`config.mk`:
```
export PLATFORM = asap7
export DESIGN_NAME = muldiv_iter_unit
export DESIGN_NICKNAME = d
export VERILOG_FILES = /design/src/rtl/muldiv_iter_unit.sv
export SDC_FILE = /design/constraint.sdc
export NUM_CORES = 1
export LEC_CHECK = 0
export ABC_CLOCK_PERIOD_IN_PS = 1600
export BUFFER_PORTS_ARGS = -buffer_cell BUFx2_ASAP7_75t_R
export CORE_AREA = 1.2 1.2 44.2 23
export CORNER = TC
export DETAILED_ROUTE_END_ITERATION = 12
export DIE_AREA = 0 0 45.4 24.2
export GPL_TIMING_DRIVEN = 0
export SLEW_MARGIN = 20
export SYNTH_ARGS = -nofsm -noshare
export SYNTH_HDL_FRONTEND = slang
export SYNTH_SLANG_ARGS = --single-unit
```
`constraint.sdc`:
```
# times in ps, capacitances in fF
create_clock -name clk -period 1600 [get_ports clk]
set_clock_uncertainty 5 [all_clocks]
set_input_delay 240 -clock clk [delete_from_list [all_inputs] [get_ports clk]]
set_output_delay 240 -clock clk [all_outputs]
set_load 5 [all_outputs]
```
`src/rtl/muldiv_iter_unit.sv`:
```
// Iterative radix-2 RV32M/RV64M multiply/divide unit with valid/ready handshake.
// Each CALC cycle does one shift-add (multiply) or one restoring shift-subtract
// (divide) on operand magnitudes; a FIX cycle then applies the result signs.
// Optional feature macro: MULDIV_FAST_MUL_EN. When defined, multiplies use a
// combinational multiplier and finish one cycle after acceptance.
module muldiv_iter_unit #(
  parameter int unsigned XLEN  = 32,
  parameter int unsigned TAG_W = 5
) (
  input  logic             clk,
  input  logic             rst_n,
  input  logic             Flush,
  input  logic             In_Valid,
  output logic             In_Ready,
  input  logic [XLEN-1:0]  Src1,
  input  logic [XLEN-1:0]  Src2,
  input  logic [2:0]       MulDiv_op,
  input  logic [TAG_W-1:0] In_Tag,
  output logic             Out_Valid,
  input  logic             Out_Ready,
  output logic [XLEN-1:0]  Result,
  output logic [TAG_W-1:0] Out_Tag,
  output logic             Busy
);

  localparam int unsigned CNT_W = $clog2(XLEN);
  localparam int unsigned ACC_W = 2 * XLEN;

  localparam logic [2:0] OP_MUL    = 3'd0;
  localparam logic [2:0] OP_MULH   = 3'd1;
  localparam logic [2:0] OP_MULHSU = 3'd2;
  localparam logic [2:0] OP_MULHU  = 3'd3;
  localparam logic [2:0] OP_DIV    = 3'd4;
  localparam logic [2:0] OP_DIVU   = 3'd5;
  localparam logic [2:0] OP_REM    = 3'd6;

  localparam logic [XLEN-1:0] XMIN = {1'b1, {(XLEN-1){1'b0}}};

  typedef enum logic [1:0] {S_IDLE, S_CALC, S_FIX, S_DONE} state_t;

  state_t             state_q, state_d;
  logic               in_ready_q, in_ready_d;
  logic               out_valid_q, out_valid_d;
  logic               busy_q, busy_d;
  logic [2:0]         op_q, op_d;
  logic [TAG_W-1:0]   out_tag_q, out_tag_d;
  logic               neg_q, neg_d;
  logic               neg_rem_q, neg_rem_d;
  logic [XLEN-1:0]    mcand_q, mcand_d;
  logic [ACC_W-1:0]   acc_q, acc_d;
  logic [CNT_W-1:0]   cnt_q, cnt_d;
  logic [XLEN-1:0]    result_q, result_d;

  logic               accept;
  logic               src1_signed, src2_signed;
  logic               neg_a, neg_b;
  logic [XLEN-1:0]    mag_a, mag_b;
  logic               div_zero, div_ovf, special;
  logic [XLEN-1:0]    special_res;

  logic [XLEN:0]      mul_sum;
  logic [XLEN:0]      div_shift, div_trial;
  logic [ACC_W-1:0]   fix_prod;
  logic [XLEN-1:0]    fix_quo, fix_rem;

`ifdef MULDIV_FAST_MUL_EN
  logic [ACC_W-1:0]   ext_a, ext_b, fast_prod;
`endif

  assign accept = (state_q == S_IDLE) && In_Valid && !Flush;

  // Request decode: operand signedness, magnitudes and single-cycle cases
  always_comb begin
    src1_signed = (MulDiv_op == OP_MUL) || (MulDiv_op == OP_MULH) ||
                  (MulDiv_op == OP_MULHSU) || (MulDiv_op == OP_DIV) ||
                  (MulDiv_op == OP_REM);
    src2_signed = (MulDiv_op == OP_MUL) || (MulDiv_op == OP_MULH) ||
                  (MulDiv_op == OP_DIV) || (MulDiv_op == OP_REM);
    neg_a    = src1_signed && Src1[XLEN-1];
    neg_b    = src2_signed && Src2[XLEN-1];
    mag_a    = neg_a ? -Src1 : Src1;
    mag_b    = neg_b ? -Src2 : Src2;
    div_zero = MulDiv_op[2] && (Src2 == '0);
    div_ovf  = ((MulDiv_op == OP_DIV) || (MulDiv_op == OP_REM)) &&
               (Src1 == XMIN) && (Src2 == '1);
    special     = div_zero || div_ovf;
    special_res = '0;
    if (div_zero) begin
      special_res = MulDiv_op[1] ? Src1 : '1;
    end else if (div_ovf) begin
      special_res = MulDiv_op[1] ? '0 : Src1;
    end
`ifdef MULDIV_FAST_MUL_EN
    ext_a     = {{XLEN{neg_a}}, Src1};
    ext_b     = {{XLEN{neg_b}}, Src2};
    fast_prod = ext_a * ext_b;
    if (!MulDiv_op[2]) begin
      special     = 1'b1;
      special_res = (MulDiv_op == OP_MUL) ? fast_prod[XLEN-1:0]
                                          : fast_prod[ACC_W-1:XLEN];
    end
`endif
  end

  // Iteration step and sign-fix arithmetic
  always_comb begin
    mul_sum   = {1'b0, acc_q[ACC_W-1:XLEN]} +
                ({1'b0, mcand_q} & {(XLEN+1){acc_q[0]}});
    div_shift = {acc_q[ACC_W-1:XLEN], acc_q[XLEN-1]};
    div_trial = div_shift - {1'b0, mcand_q};
    fix_prod  = neg_q ? -acc_q : acc_q;
    fix_quo   = neg_q ? -acc_q[XLEN-1:0] : acc_q[XLEN-1:0];
    fix_rem   = neg_rem_q ? -acc_q[ACC_W-1:XLEN] : acc_q[ACC_W-1:XLEN];
  end

  // State register
  always_ff @(posedge clk or negedge rst_n) begin
    if (!rst_n) begin
      state_q <= S_IDLE;
    end else begin
      state_q <= state_d;
    end
  end

  // Next-state logic; Flush wins over In_Valid and Out_Ready
  always_comb begin
    state_d = state_q;
    case (state_q)
      S_IDLE: if (accept) state_d = special ? S_DONE : S_CALC;
      S_CALC: begin
        if (Flush) state_d = S_IDLE;
        else if (cnt_q == CNT_W'(XLEN - 1)) state_d = S_FIX;
      end
      S_FIX:  state_d = Flush ? S_IDLE : S_DONE;
      S_DONE: if (Flush || Out_Ready) state_d = S_IDLE;
      default: state_d = S_IDLE;
    endcase
  end

  // Output and datapath next values
  always_comb begin
    in_ready_d  = (state_d == S_IDLE);
    out_valid_d = (state_d == S_DONE);
    busy_d      = (state_d != S_IDLE);
    op_d        = op_q;
    out_tag_d   = out_tag_q;
    neg_d       = neg_q;
    neg_rem_d   = neg_rem_q;
    mcand_d     = mcand_q;
    acc_d       = acc_q;
    cnt_d       = cnt_q;
    result_d    = result_q;
    case (state_q)
      S_IDLE: begin
        if (accept) begin
          op_d      = MulDiv_op;
          out_tag_d = In_Tag;
          cnt_d     = '0;
          neg_d     = neg_a ^ neg_b;
          neg_rem_d = neg_a;
          if (MulDiv_op[2]) begin
            mcand_d = mag_b;
            acc_d   = {{XLEN{1'b0}}, mag_a};
          end else begin
            mcand_d = mag_a;
            acc_d   = {{XLEN{1'b0}}, mag_b};
          end
          if (special) result_d = special_res;
        end
      end
      S_CALC: begin
        cnt_d = cnt_q + CNT_W'(1);
        if (op_q[2]) begin
          // Restoring divide: remainder in the upper half, quotient shifts into the lower half
          if (!div_trial[XLEN]) begin
            acc_d = {div_trial[XLEN-1:0], acc_q[XLEN-2:0], 1'b1};
          end else begin
            acc_d = {div_shift[XLEN-1:0], acc_q[XLEN-2:0], 1'b0};
          end
        end else begin
          // Shift-add multiply: multiplier shifts out of the lower half
          acc_d = {mul_sum, acc_q[XLEN-1:1]};
        end
      end
      S_FIX: begin
        case (op_q)
          OP_MUL:                      result_d = fix_prod[XLEN-1:0];
          OP_MULH, OP_MULHSU, OP_MULHU: result_d = fix_prod[ACC_W-1:XLEN];
          OP_DIV, OP_DIVU:             result_d = fix_quo;
          default:                     result_d = fix_rem;
        endcase
      end
      default: ;
    endcase
  end

  // Output and datapath registers
  always_ff @(posedge clk or negedge rst_n) begin
    if (!rst_n) begin
      in_ready_q  <= 1'b1;
      out_valid_q <= 1'b0;
      busy_q      <= 1'b0;
      op_q        <= '0;
      out_tag_q   <= '0;
      neg_q       <= 1'b0;
      neg_rem_q   <= 1'b0;
      mcand_q     <= '0;
      acc_q       <= '0;
      cnt_q       <= '0;
      result_q    <= '0;
    end else begin
      in_ready_q  <= in_ready_d;
      out_valid_q <= out_valid_d;
      busy_q      <= busy_d;
      op_q        <= op_d;
      out_tag_q   <= out_tag_d;
      neg_q       <= neg_d;
      neg_rem_q   <= neg_rem_d;
      mcand_q     <= mcand_d;
      acc_q       <= acc_d;
      cnt_q       <= cnt_d;
      result_q    <= result_d;
    end
  end

  assign In_Ready  = in_ready_q;
  assign Out_Valid = out_valid_q;
  assign Busy      = busy_q;
  assign Result    = result_q;
  assign Out_Tag   = out_tag_q;

endmodule

```
==> run_results.csv, run 1 <==
group,metric,value,unit
place,placed_cells_incl_taps,2737,
setup_path,worst_setup_start_kind,"register",
pwr,power.switching_fraction,46.6,%
route,routed-wl-m4,2970,um
setup_path,cp_top_family,"buffers and inverters",
global_routing,number_of_global_route_vias_before_repair,20600,
route,wl_m2,4390,um
setup_path,worstPathCellList,"BUFx2 -> BUFx2 -> BUFx2 -> BUFx2 -> BUFx2 -> OR2x2 -> FAx1 -> INVx1 -> OR4x1 -> OA21x2 -> AO21x1 -> AOI221x1 -> AO211x2 -> AO31x2 -> XNOR2x2 -> OA33x2 -> NAND3x1",
pwr,share_comb_of_total_power,78.0,%
place,io_buffers,114,
floorplan,boundaryPins,117,
sta,worst_slew_pin_slew,223,ps
cells_and_area,share_of_post_route_cells_with_drive_strength_above_1,45.4,%
floorplan,floorplan.initialDensity,29.7,%
setup_path,critical-path-top-cell-by-count,"BUFx2_ASAP7_75t_R",
sta,slew-limit-headroom,30.2,%
setup_path,cp_slowest_cell,"DFFASRHQNx1_ASAP7_75t_R",
global_routing,grt_pass1_wl,14900,um
synthesis,post_synth_num_cell_types,46,
route,route.detailed.drc,0,
route,via_per_inst,9.55,
setup_path,path_depth,17,
sta,setup_tns,0,ps
setup_path,r2r_start,"acc_q[0]$_DFFE_PN0P_",
clock_tree,holdBufCountCts,0,
clock_tree,tritoncts_num_sinks,148,
cells_and_area,design_area,307,um^2
synthesis,syn-instance-count,2273,
global_routing,global_route.overflow_total,0,
route,routed-via-count,26400,
pwr,leakagePower,239,nW
sta,fmax,1220,MHz
synthesis,synth_comb_area_leader,"compound AO/OA/AOI/OAI gates",
clock_tree,post_cts.resized_instances,0,
clock_tree,cts-htree-levels,4,
cells_and_area,post_layout_instance_count_excluding_filler_cells,2769,
setup_path,cp_num_buf_inv,6,
clock_tree,cts_root_buffer,"BUFx16f_ASAP7_75t_R",
pwr,peakVddDrop,1.81,mV
place,dpl_cell_area,297,um^2
setup_path,path_max_fanout,10,
setup_path,data_required_time_at_the_worst_endpoint,1645,ps
setup_path,kind_of_capture_point_of_the_worst_setup_path,"register",
route,totalWireLength,11200,um
floorplan,fp.coreArea,927,um^2
route,detail_route.iter0.violations,771,
floorplan,die_height,24.2,um
floorplan,die_w,45.4,um
global_routing,grtUsageTotal,11.7,%
route,drtAntennaViolNets,0,
sta,setup_viol,0,
setup_path,worstSetupEndpoint,"acc_q[55]$_DFFE_PN0P_",
pwr,share_seq_of_total_power,11.8,%
synthesis,synth_ff_type,"DFFASRHQNx1_ASAP7_75t_R",
synthesis,synthesis.area,276,um^2
pwr,power_per_cell_area,5630,mW/mm^2
run,max_cap_violations,0,
synthesis,synth_register_bits,148,
floorplan,core.rowCount,80,
place,place_congestion,0.697,
clock_tree,numCtsBuffers,17,
cells_and_area,final_net_count,2634,
sta,period_needed,821,ps
setup_path,setup.worst_path.start,"acc_q[0]$_DFFE_PN0P_",
synthesis,syn-mean-instance-area,0.121,um^2
min_path,timing.hold.worst.class,"reg2reg",
place,dp_hpwl,9260,um
clock_tree,clock_insertion_delay_at_the_later_pin_of_the_skew_report,80,ps
pwr,internal-power,0.922,mW
setup_path,cp_data_arrival_time,866,ps
synthesis,synthSimpleGateAreaFrac,23.6,%
sta,finalMaxSlewViolations,0,
global_routing,maximum_number_of_pins_on_one_net_before_global_route_repair,55,
pwr,clkPwrFrac,10.2,%
clock_tree,clk_pin_slew,18,ps
clock_tree,number_of_buffers_inserted_to_repair_setup_after_cts,0,
pwr,power_switching,0.805,mW
sta,grt_setup_unrepaired,"false",
setup_path,worst_path_largest_cell_delay,75,ps
floorplan,die-area,0.00110,mm^2
route,detail_route.wl_per_cell,4.03,um
setup_path,r2r.worst_path.cells,17,
cells_and_area,flow.area_growth_from_synthesis,11.3,%
clock_tree,cts_tree,"built",
synthesis,part_of_the_yosys_area_used_for_sequential_elements,20.3,%
synthesis,ys_async_sr_fraction,100,%
setup_path,timing.rr.end,"acc_q[55]$_DFFE_PN0P_",
route,dr.pass1.iters,4,
synthesis,synth_xor_xnor_area_share,16.2,%
setup_path,critical_path_class,"reg2reg",
sta,timing.final.hold_violations,0,
sta,period_share,51.3,%
setup_path,r2r_slack,779,ps
synthesis,yosys.area_share.adder,1.48,%
clock_tree,cts_buffer_depth,2,
route,m3RoutedLength,3380,um
run_status,run_status,"finished clean",
synthesis,synth_warnings,1,
synthesis,synth_compound_area_share,30.6,%
cells_and_area,num_antenna_cells,0,
## cell usage in the layout (no fill, tap or decap), drive strengths merged, types with 103 or more instances in the layout
cell type and instances:
DFFASRHQN 148, NAND2 122, OA21 147, AND2 166, XNOR2 228, AND3 103, INV 181, AO21 239
OA211 107, BUF 321, TIEHI 148
## synth_stat cells, drive strengths merged, types with 27 or more instances
cell / instances / area [um^2]
OR3: 94 / 8.22
XOR2: 50 / 8.02
OA211: 107 / 12.5
OA21: 147 / 15.0
AO222: 27 / 4.72
BUF: 186 / 13.8
AND2: 166 / 14.6
AO21: 239 / 20.9
OR2: 41 / 3.59
INV: 171 / 7.48
AND4: 46 / 4.69
DFFASRHQN: 148 / 56.1
MAJ: 28 / 3.67
AO32: 44 / 5.13
OAI21: 45 / 5.25
XNOR2: 228 / 36.6
NOR2: 82 / 7.17
AND3: 103 / 9.01
NAND2: 122 / 10.7
## area by class of cell
cell class	instances	area [um^2]
Fill cell	4488	620
Multi-Input combinational cell	1767	198
Sequential cell	148	56.1
Buffer	186	13.8
Timing Repair Buffer	116	9.26
Clock buffer	19	7.67
Inverter	171	7.48
Tie cell	148	6.47
Tap cell	201	5.86
Clock inverter	13	2.04
## sequential cells by signal (all words and copies together), names as in the netlist
register and flops:
In_Ready 1, op_q 3, neg_rem_q 1, state_q 2, Out_Tag 5, neg_q 1
Out_Valid 1, Busy 1, cnt_q 5, acc_q 64, Result 32, mcand_q 32
## metal layers
layer | vias to the layer above | track usage, % | share of wire, %
M6 | 0 | 1.97 | 2.3
M5 | 83 | 1.29 | 1.4
M7 | - | 0 | 0
M2 | 14300 | 31.1 | 39
M3 | 3265 | 13.9 | 30
M1 | 8510 | - | -
M4 | 313 | 11.6 | 27
## logic make-up after synthesis
family	Yosys count
AO/OA/AOI/OAI	746
XOR/XNOR	278
adder cells (fa/ha/maj)	30
buffers and inverters	357
flip-flops	148
other	1
AND/OR/NAND/NOR	713
## power groups by stage
stage	clock network, mW	logic (mW)	registers [mW]
2_1_floorplan	0	1.09	0.196
5_1_grt	0.181	1.37	0.205
6_report	0.176	1.35	0.203
3_3_place_gp	0	1.31	0.204
4_1_cts	0.176	1.31	0.202
3_5_place_dp	0	1.31	0.204
## how the worst min path moves through the flow
stage | from | to | slack, ps | cells past startpoint
global placement | Result[10]$_DFFE_PN0P_ | Result[10]$_DFFE_PN0P_ | 52 | 1
finish | Result[9]$_DFFE_PN0P_ | Result[9]$_DFFE_PN0P_ | 52 | 1
global route | Result[7]$_DFFE_PN0P_ | Result[7]$_DFFE_PN0P_ | 53 | 1
detailed placement | Result[9]$_DFFE_PN0P_ | Result[9]$_DFFE_PN0P_ | 52 | 1
floorplan | Result[10]$_DFFE_PN0P_ | Result[10]$_DFFE_PN0P_ | 50 | 1
CTS | Result[9]$_DFFE_PN0P_ | Result[9]$_DFFE_PN0P_ | 52 | 1
## per-stage QoR
stage	hold WS (ps)	utilization [%]	power, mW	setup slack, ps
finish	52.4	33.1	1.73	779
global route	53.3	33.1	1.76	761
CTS	52.0	33.1	1.69	790
detailed placement	52.3	32.1	1.51	798
global placement	51.9	32.0	1.51	794
floorplan	50.3	-	1.28	913
Power figures use the tool's default switching activity.
==> run 2, diff against run 1 <==
--- a/config.mk
+++ b/config.mk
@@ -5,7 +5,7 @@
 export SDC_FILE = /design/constraint.sdc
 export NUM_CORES = 1
 export LEC_CHECK = 0
-export ABC_CLOCK_PERIOD_IN_PS = 1600
+export ABC_CLOCK_PERIOD_IN_PS = 710
 export BUFFER_PORTS_ARGS = -buffer_cell BUFx2_ASAP7_75t_R
 export CORE_AREA = 1.2 1.2 44.2 23
 export CORNER = TC
==> constraint.sdc (replaced) <==
# times in ps, capacitances in fF
create_clock -name clk -period 710 [get_ports clk]
set_clock_uncertainty 5 [all_clocks]
set_input_delay 106.5 -clock clk [delete_from_list [all_inputs] [get_ports clk]]
set_output_delay 106.5 -clock clk [all_outputs]
set_load 5 [all_outputs]
==> run 2 against run 1 <==
Compared with the run above: power is 120% higher; via count fell by 0.57%; sequential power increased by 130%; core utilization barely moved; critical path depth down 2; combinational power increased by 120%; highest routed layer unchanged.
==> run_results.csv, run 2 (synthesized netlist as in run 1, its figures left out) <==
group,metric,value,unit
run_status,run_status,"finished clean",
clock_tree,post_cts.resized_instances,3,
clock_tree,holdBufCountCts,0,
setup_path,worst_path_largest_cell_delay,75,ps
sta,grt_setup_unrepaired,"false",
route,wl_m2,4340,um
sta,period_share,96.5,%
cells_and_area,largest_register,"acc_q",
route,m3RoutedLength,3380,um
sta,setup_viol,0,
clock_tree,clk_pin_slew,17,ps
sta,fmax,1460,MHz
setup_path,r2r_start,"acc_q[0]$_DFFE_PN0P_",
cells_and_area,layout.cells.most_common,"BUFx2_ASAP7_75t_R",
setup_path,worst_setup_start_kind,"register",
setup_path,data_required_time_at_the_worst_endpoint,756,ps
setup_path,path_max_fanout,19,
sta,finalHoldWorstSlack,23.3,ps
run,max_cap_violations,0,
setup_path,r2r_slack,25,ps
route,via_per_inst,9.50,
pwr,leakagePower,239,nW
setup_path,worstPathCellList,"BUFx2 -> BUFx2 -> BUFx4f -> OR2x2 -> FAx1 -> INVx1 -> OR4x1 -> OA21x2 -> AO21x1 -> AOI221x1 -> AO211x2 -> AO31x2 -> XNOR2x2 -> OA33x2 -> NAND3x1",
floorplan,die_height,24.2,um
route,detail_route.wl_per_cell,4.00,um
floorplan,fp.coreArea,927,um^2
clock_tree,clock_insertion_delay_at_the_later_pin_of_the_skew_report,80,ps
setup_path,r2r.worst_path.cells,15,
cells_and_area,most-common-layout-cells,"290 x BUFx2_ASAP7_75t_R, 238 x AO21x1_ASAP7_75t_R, 228 x XNOR2x2_ASAP7_75t_R, 171 x INVx1_ASAP7_75t_R, 165 x AND2x2_ASAP7_75t_R",
sta,period_needed,685,ps
setup_path,cp_top_family,"compound AO/OA/AOI/OAI gates",
cells_and_area,flow.area_growth_from_synthesis,11.3,%
cells_and_area,largest_register_ff_count,64,
route,totalWireLength,11100,um
route,routed-via-count,26300,
cells_and_area,num_antenna_cells,0,
global_routing,grt_pass1_wl,14800,um
setup_path,cp_data_arrival_time,731,ps
floorplan,die-area,0.00110,mm^2
clock_tree,cts_buffer_depth,2,
clock_tree,numCtsBuffers,17,
route,detail_route.iter0.violations,768,
clock_tree,cts-htree-levels,4,
sta,worst_slew_pin_slew,209,ps
clock_tree,number_of_buffers_inserted_to_repair_setup_after_cts,0,
global_routing,number_of_global_route_vias_before_repair,20600,
place,place_ws,-91.7,ps
floorplan,die_w,45.4,um
place,dp_hpwl,9260,um
route,drtAntennaViolNets,0,
min_path,timing.hold.worst.class,"in2async",
sta,slew-limit-headroom,34.6,%
global_routing,global_route.overflow_total,0,
global_routing,grtUsageTotal,11.6,%
place,dpl_cell_area,297,um^2
sta,post-route-worst-setup-slack,24.8,ps
route,route.detailed.drc,0,
floorplan,core.rowCount,80,
clock_tree,tritoncts_num_sinks,148,
setup_path,cp_num_buf_inv,4,
setup_path,critical_path_class,"reg2reg",
place,io_buffers,114,
cells_and_area,final_net_count,2632,
global_routing,maximum_number_of_pins_on_one_net_before_global_route_repair,55,
sta,setup_tns,0,ps
clock_tree,cts_tree,"built",
setup_path,kind_of_capture_point_of_the_worst_setup_path,"register",
cells_and_area,share_of_post_route_cells_with_drive_strength_above_1,45.4,%
pwr,power_per_cell_area,12700,mW/mm^2
floorplan,floorplan.initialDensity,29.7,%
clock_tree,cts_root_buffer,"BUFx16f_ASAP7_75t_R",
pwr,report.power.total,3.88,mW
sta,finalMaxSlewViolations,0,
place,place_congestion,0.697,
setup_path,cp_slowest_cell,"DFFASRHQNx1_ASAP7_75t_R",
route,routed-wl-m4,2930,um
setup_path,timing.rr.end,"acc_q[55]$_DFFE_PN0P_",
floorplan,boundaryPins,117,
pwr,peakVddDrop,4.06,mV
route,dr.pass1.iters,4,
setup_path,setup.worst_path.start,"acc_q[0]$_DFFE_PN0P_",
cells_and_area,design_area,307,um^2
sta,timing.final.hold_violations,0,
setup_path,critical-path-top-cell-by-count,"BUFx2_ASAP7_75t_R",
==> run 2: cell types whose count changed in the layout (fill, tap and decap cells not counted) <==
cell / before / now
BUFx4f_ASAP7_75t_R: 0 / 1
BUFx2_ASAP7_75t_R: 293 / 290
==> run 2: per-layer routing <==
metal | share of wire [%] | GRT usage, %
M7 | 0 | 0
M4 | 26 | 11.3
M5 | 1.4 | 1.29
M3 | 30 | 13.9
M6 | 2.4 | 1.97
M2 | 39 | 31.0
==> run 2: layout make-up <==
| class | instances | area (um^2) |
|---|---|---|
| Multi-Input combinational cell | 1767 | 198 |
| Tie cell | 148 | 6.47 |
| Clock buffer | 19 | 7.67 |
| Buffer | 184 | 13.7 |
| Clock inverter | 13 | 2.04 |
| Fill cell | 4486 | 620 |
| Tap cell | 201 | 5.86 |
| Timing Repair Buffer | 116 | 9.26 |
| Sequential cell | 148 | 56.1 |
| Inverter | 171 | 7.48 |
==> run 2: worst max path at each step <==
stage | cells after the start | to | slack (ps)
after floorplan | 17 | acc_q[55]$_DFFE_PN0P_ | 83
after global placement | 17 | acc_q[55]$_DFFE_PN0P_ | -96
after detailed placement | 17 | acc_q[55]$_DFFE_PN0P_ | -92
after CTS | 15 | acc_q[55]$_DFFE_PN0P_ | 30
after global routing | 15 | acc_q[55]$_DFFE_PN0P_ | 8
final | 15 | acc_q[55]$_DFFE_PN0P_ | 25
==> run 2: metrics by stage <==
step                      utilization, %  cells
after global routing                33.1   2767
after detailed placement            32.1   2737
after global placement              32.0   2735
after CTS                           33.1   2767
final                               33.1   2767
after floorplan                        -   2420
==> run 2: report_power, final <==
| part | switching, mW | internal [mW] |
|---|---|---|
| sequential | 0.0932 | 0.365 |
| clock | 0.142 | 0.256 |
| combinational | 1.57 | 1.46 |
==> run 3, diff against run 2 <==
--- a/config.mk
+++ b/config.mk
@@ -9,6 +9,7 @@
 export BUFFER_PORTS_ARGS = -buffer_cell BUFx2_ASAP7_75t_R
 export CORE_AREA = 1.2 1.2 44.2 23
 export CORNER = TC
+export CTS_BUF_LIST = BUFx16f_ASAP7_75t_R
 export DETAILED_ROUTE_END_ITERATION = 12
 export DIE_AREA = 0 0 45.4 24.2
 export GPL_TIMING_DRIVEN = 0
==> run 3 against run 2 <==
Compared with the run above: first-iteration DRC count down 3.6%; core utilization down 0.23 points; via count down 0.54%; combinational power about the same; cell area down 0.68%; critical path depth unchanged; routed wire length about the same; global-route usage about the same; clock power down 20%; critical path type unchanged; critical endpoint unchanged; highest routed layer unchanged.
==> run_results.csv, run 3 (synthesized netlist as in run 1, its figures left out) <==
group,metric,value,unit
setup_path,path_max_fanout,19,
clock_tree,holdBufCountCts,0,
route,detail_route.wl_per_cell,4.00,um
sta,setup_tns,0,ps
cells_and_area,num_antenna_cells,0,
cells_and_area,design_area,305,um^2
pwr,power_per_cell_area,12500,mW/mm^2
setup_path,cp_slowest_cell,"DFFASRHQNx1_ASAP7_75t_R",
place,dp_hpwl,9260,um
floorplan,boundaryPins,117,
setup_path,setup.worst_path.start,"acc_q[0]$_DFFE_PN0P_",
global_routing,global_route.overflow_total,0,
sta,grt_setup_unrepaired,"false",
sta,fmax,1460,MHz
setup_path,worstPathCellList,"BUFx2 -> BUFx2 -> BUFx4f -> OR2x2 -> FAx1 -> INVx1 -> OR4x1 -> OA21x2 -> AO21x1 -> AOI221x1 -> AO211x2 -> AO31x2 -> XNOR2x2 -> OA33x2 -> NAND3x1",
floorplan,die-area,0.00110,mm^2
route,route.detailed.drc,0,
cells_and_area,most-common-layout-cells,"290 x BUFx2_ASAP7_75t_R, 238 x AO21x1_ASAP7_75t_R, 228 x XNOR2x2_ASAP7_75t_R, 171 x INVx1_ASAP7_75t_R, 165 x AND2x2_ASAP7_75t_R",
global_routing,maximum_number_of_pins_on_one_net_before_global_route_repair,55,
cells_and_area,share_of_post_route_cells_with_drive_strength_above_1,45.4,%
route,drtAntennaViolNets,0,
clock_tree,cts_tree,"built",
clock_tree,cts_buffer_depth,2,
route,via_per_inst,9.45,
global_routing,grt_pass1_wl,14800,um
cells_and_area,layout.cells.most_common,"BUFx2_ASAP7_75t_R",
floorplan,floorplan.initialDensity,29.7,%
sta,timing.final.hold_violations,0,
cells_and_area,largest_register_ff_count,64,
min_path,timing.hold.worst.class,"in2async",
route,totalWireLength,11100,um
floorplan,die_height,24.2,um
global_routing,grtUsageTotal,11.6,%
sta,setup_viol,0,
sta,slew-limit-headroom,40.0,%
setup_path,critical_path_class,"reg2reg",
clock_tree,clk_pin_slew,16,ps
floorplan,die_w,45.4,um
pwr,leakagePower,235,nW
route,routed-via-count,26200,
cells_and_area,flow.area_growth_from_synthesis,10.5,%
route,m3RoutedLength,3380,um
setup_path,r2r_start,"acc_q[0]$_DFFE_PN0P_",
setup_path,cp_data_arrival_time,720,ps
route,routed-wl-m4,2930,um
sta,period_needed,683,ps
floorplan,core.rowCount,80,
run_status,run_status,"finished clean",
cells_and_area,largest_register,"acc_q",
setup_path,kind_of_capture_point_of_the_worst_setup_path,"register",
clock_tree,numCtsBuffers,17,
clock_tree,tritoncts_num_sinks,148,
run,max_cap_violations,0,
place,place_ws,-91.7,ps
pwr,peakVddDrop,4.02,mV
route,detail_route.iter0.violations,740,
cells_and_area,final_net_count,2632,
setup_path,worst_path_largest_cell_delay,74,ps
clock_tree,cts-htree-levels,4,
sta,worst_slew_pin_slew,192,ps
place,io_buffers,114,
sta,period_share,96.2,%
route,wl_m2,4330,um
setup_path,critical-path-top-cell-by-count,"BUFx2_ASAP7_75t_R",
sta,post-route-worst-setup-slack,26.8,ps
place,place_congestion,0.697,
setup_path,worst_setup_start_kind,"register",
place,dpl_cell_area,297,um^2
clock_tree,cts_root_buffer,"BUFx16f_ASAP7_75t_R",
floorplan,fp.coreArea,927,um^2
global_routing,number_of_global_route_vias_before_repair,20600,
sta,finalMaxSlewViolations,0,
clock_tree,clock_insertion_delay_at_the_later_pin_of_the_skew_report,69,ps
route,dr.pass1.iters,4,
setup_path,data_required_time_at_the_worst_endpoint,747,ps
-- run 3: cell types whose count changed in the layout (fill, tap and decap cells not counted) --
cell / change
INVx2_ASAP7_75t_R: +2
BUFx24_ASAP7_75t_R: -16
BUFx8_ASAP7_75t_R: -2
BUFx16f_ASAP7_75t_R: +16
-- run 3: layout make-up --
cell class | instances | area (um^2)
buffer | 184 | 13.7
clock buffer | 17 | 5.45
clock inverter | 15 | 2.16
fill | 4504 | 622
inverter | 171 | 7.48
multi-input combinational | 1767 | 198
sequential | 148 | 56.1
tap | 201 | 5.86
tie | 148 | 6.47
timing repair buffer | 116 | 9.26
-- run 3: report_power, final --
group	switching (mW)	internal, mW	total (mW)
logic	1.57	1.46	3.02
clock network	0.142	0.176	0.318
registers	0.0933	0.365	0.458
total	1.80	2.00	3.80
-- run 3: critical path, delay by kind of cell, from the launching register on --
kind	cells	cell delay, ps
AOI/OAI and AO/OA	6	202
xor gates and xnor gates	1	37
adders and majority gates	1	32
buffers and inverters	4	190
DFF	1	74
and+or+nand+nor	3	93
-- run 3: per-stage QoR --
stage                     total power [mW]  hold WS (ps)  utilization (%)  cells
after floorplan                       2.89          50.3                -   2420
after global placement                3.40          51.9             32.0   2735
after detailed placement              3.41          52.3             32.1   2737
after CTS                             3.72          27.1             32.9   2767
after global routing                  3.88          31.7             32.9   2767
final                                 3.80          34.9             32.9   2767
-- run 3: what timing repair did --
| action | in CTS | in global routing |
|---|---|---|
| gates resized for setup | 3 | 0 |
| setup buffers | 0 | 0 |
| setup endpoints to repair | 13 | 0 |
-- run 3: path summary, 6_finish.rpt --
check                                        endpoint  cells after the start  slack [ps]
worst min register to register  Result[9]$_DFFE_PN0P_                      1          52
max in group asynchronous       acc_q[34]$_DFFE_PN0P_                      2         522
worst max-delay path            acc_q[55]$_DFFE_PN0P_                     15          27
min in group clk                Result[9]$_DFFE_PN0P_                      1          52
worst max register to register  acc_q[55]$_DFFE_PN0P_                     15          27
worst min-delay path             state_q[1]$_DFF_PN0_                      1          35
-- run 3: layer usage --
| layer | track usage [%] | vias up | share of wire (%) |
|---|---|---|---|
| M2 | 30.9 | 14100 | 39 |
| M5 | 1.27 | 77 | 1.3 |
| M6 | 1.97 | 0 | 2.7 |
| M3 | 13.9 | 3201 | 30 |
| M7 | 0 | - | 0 |
| M4 | 11.5 | 292 | 26 |
| M1 | - | 8506 | - |
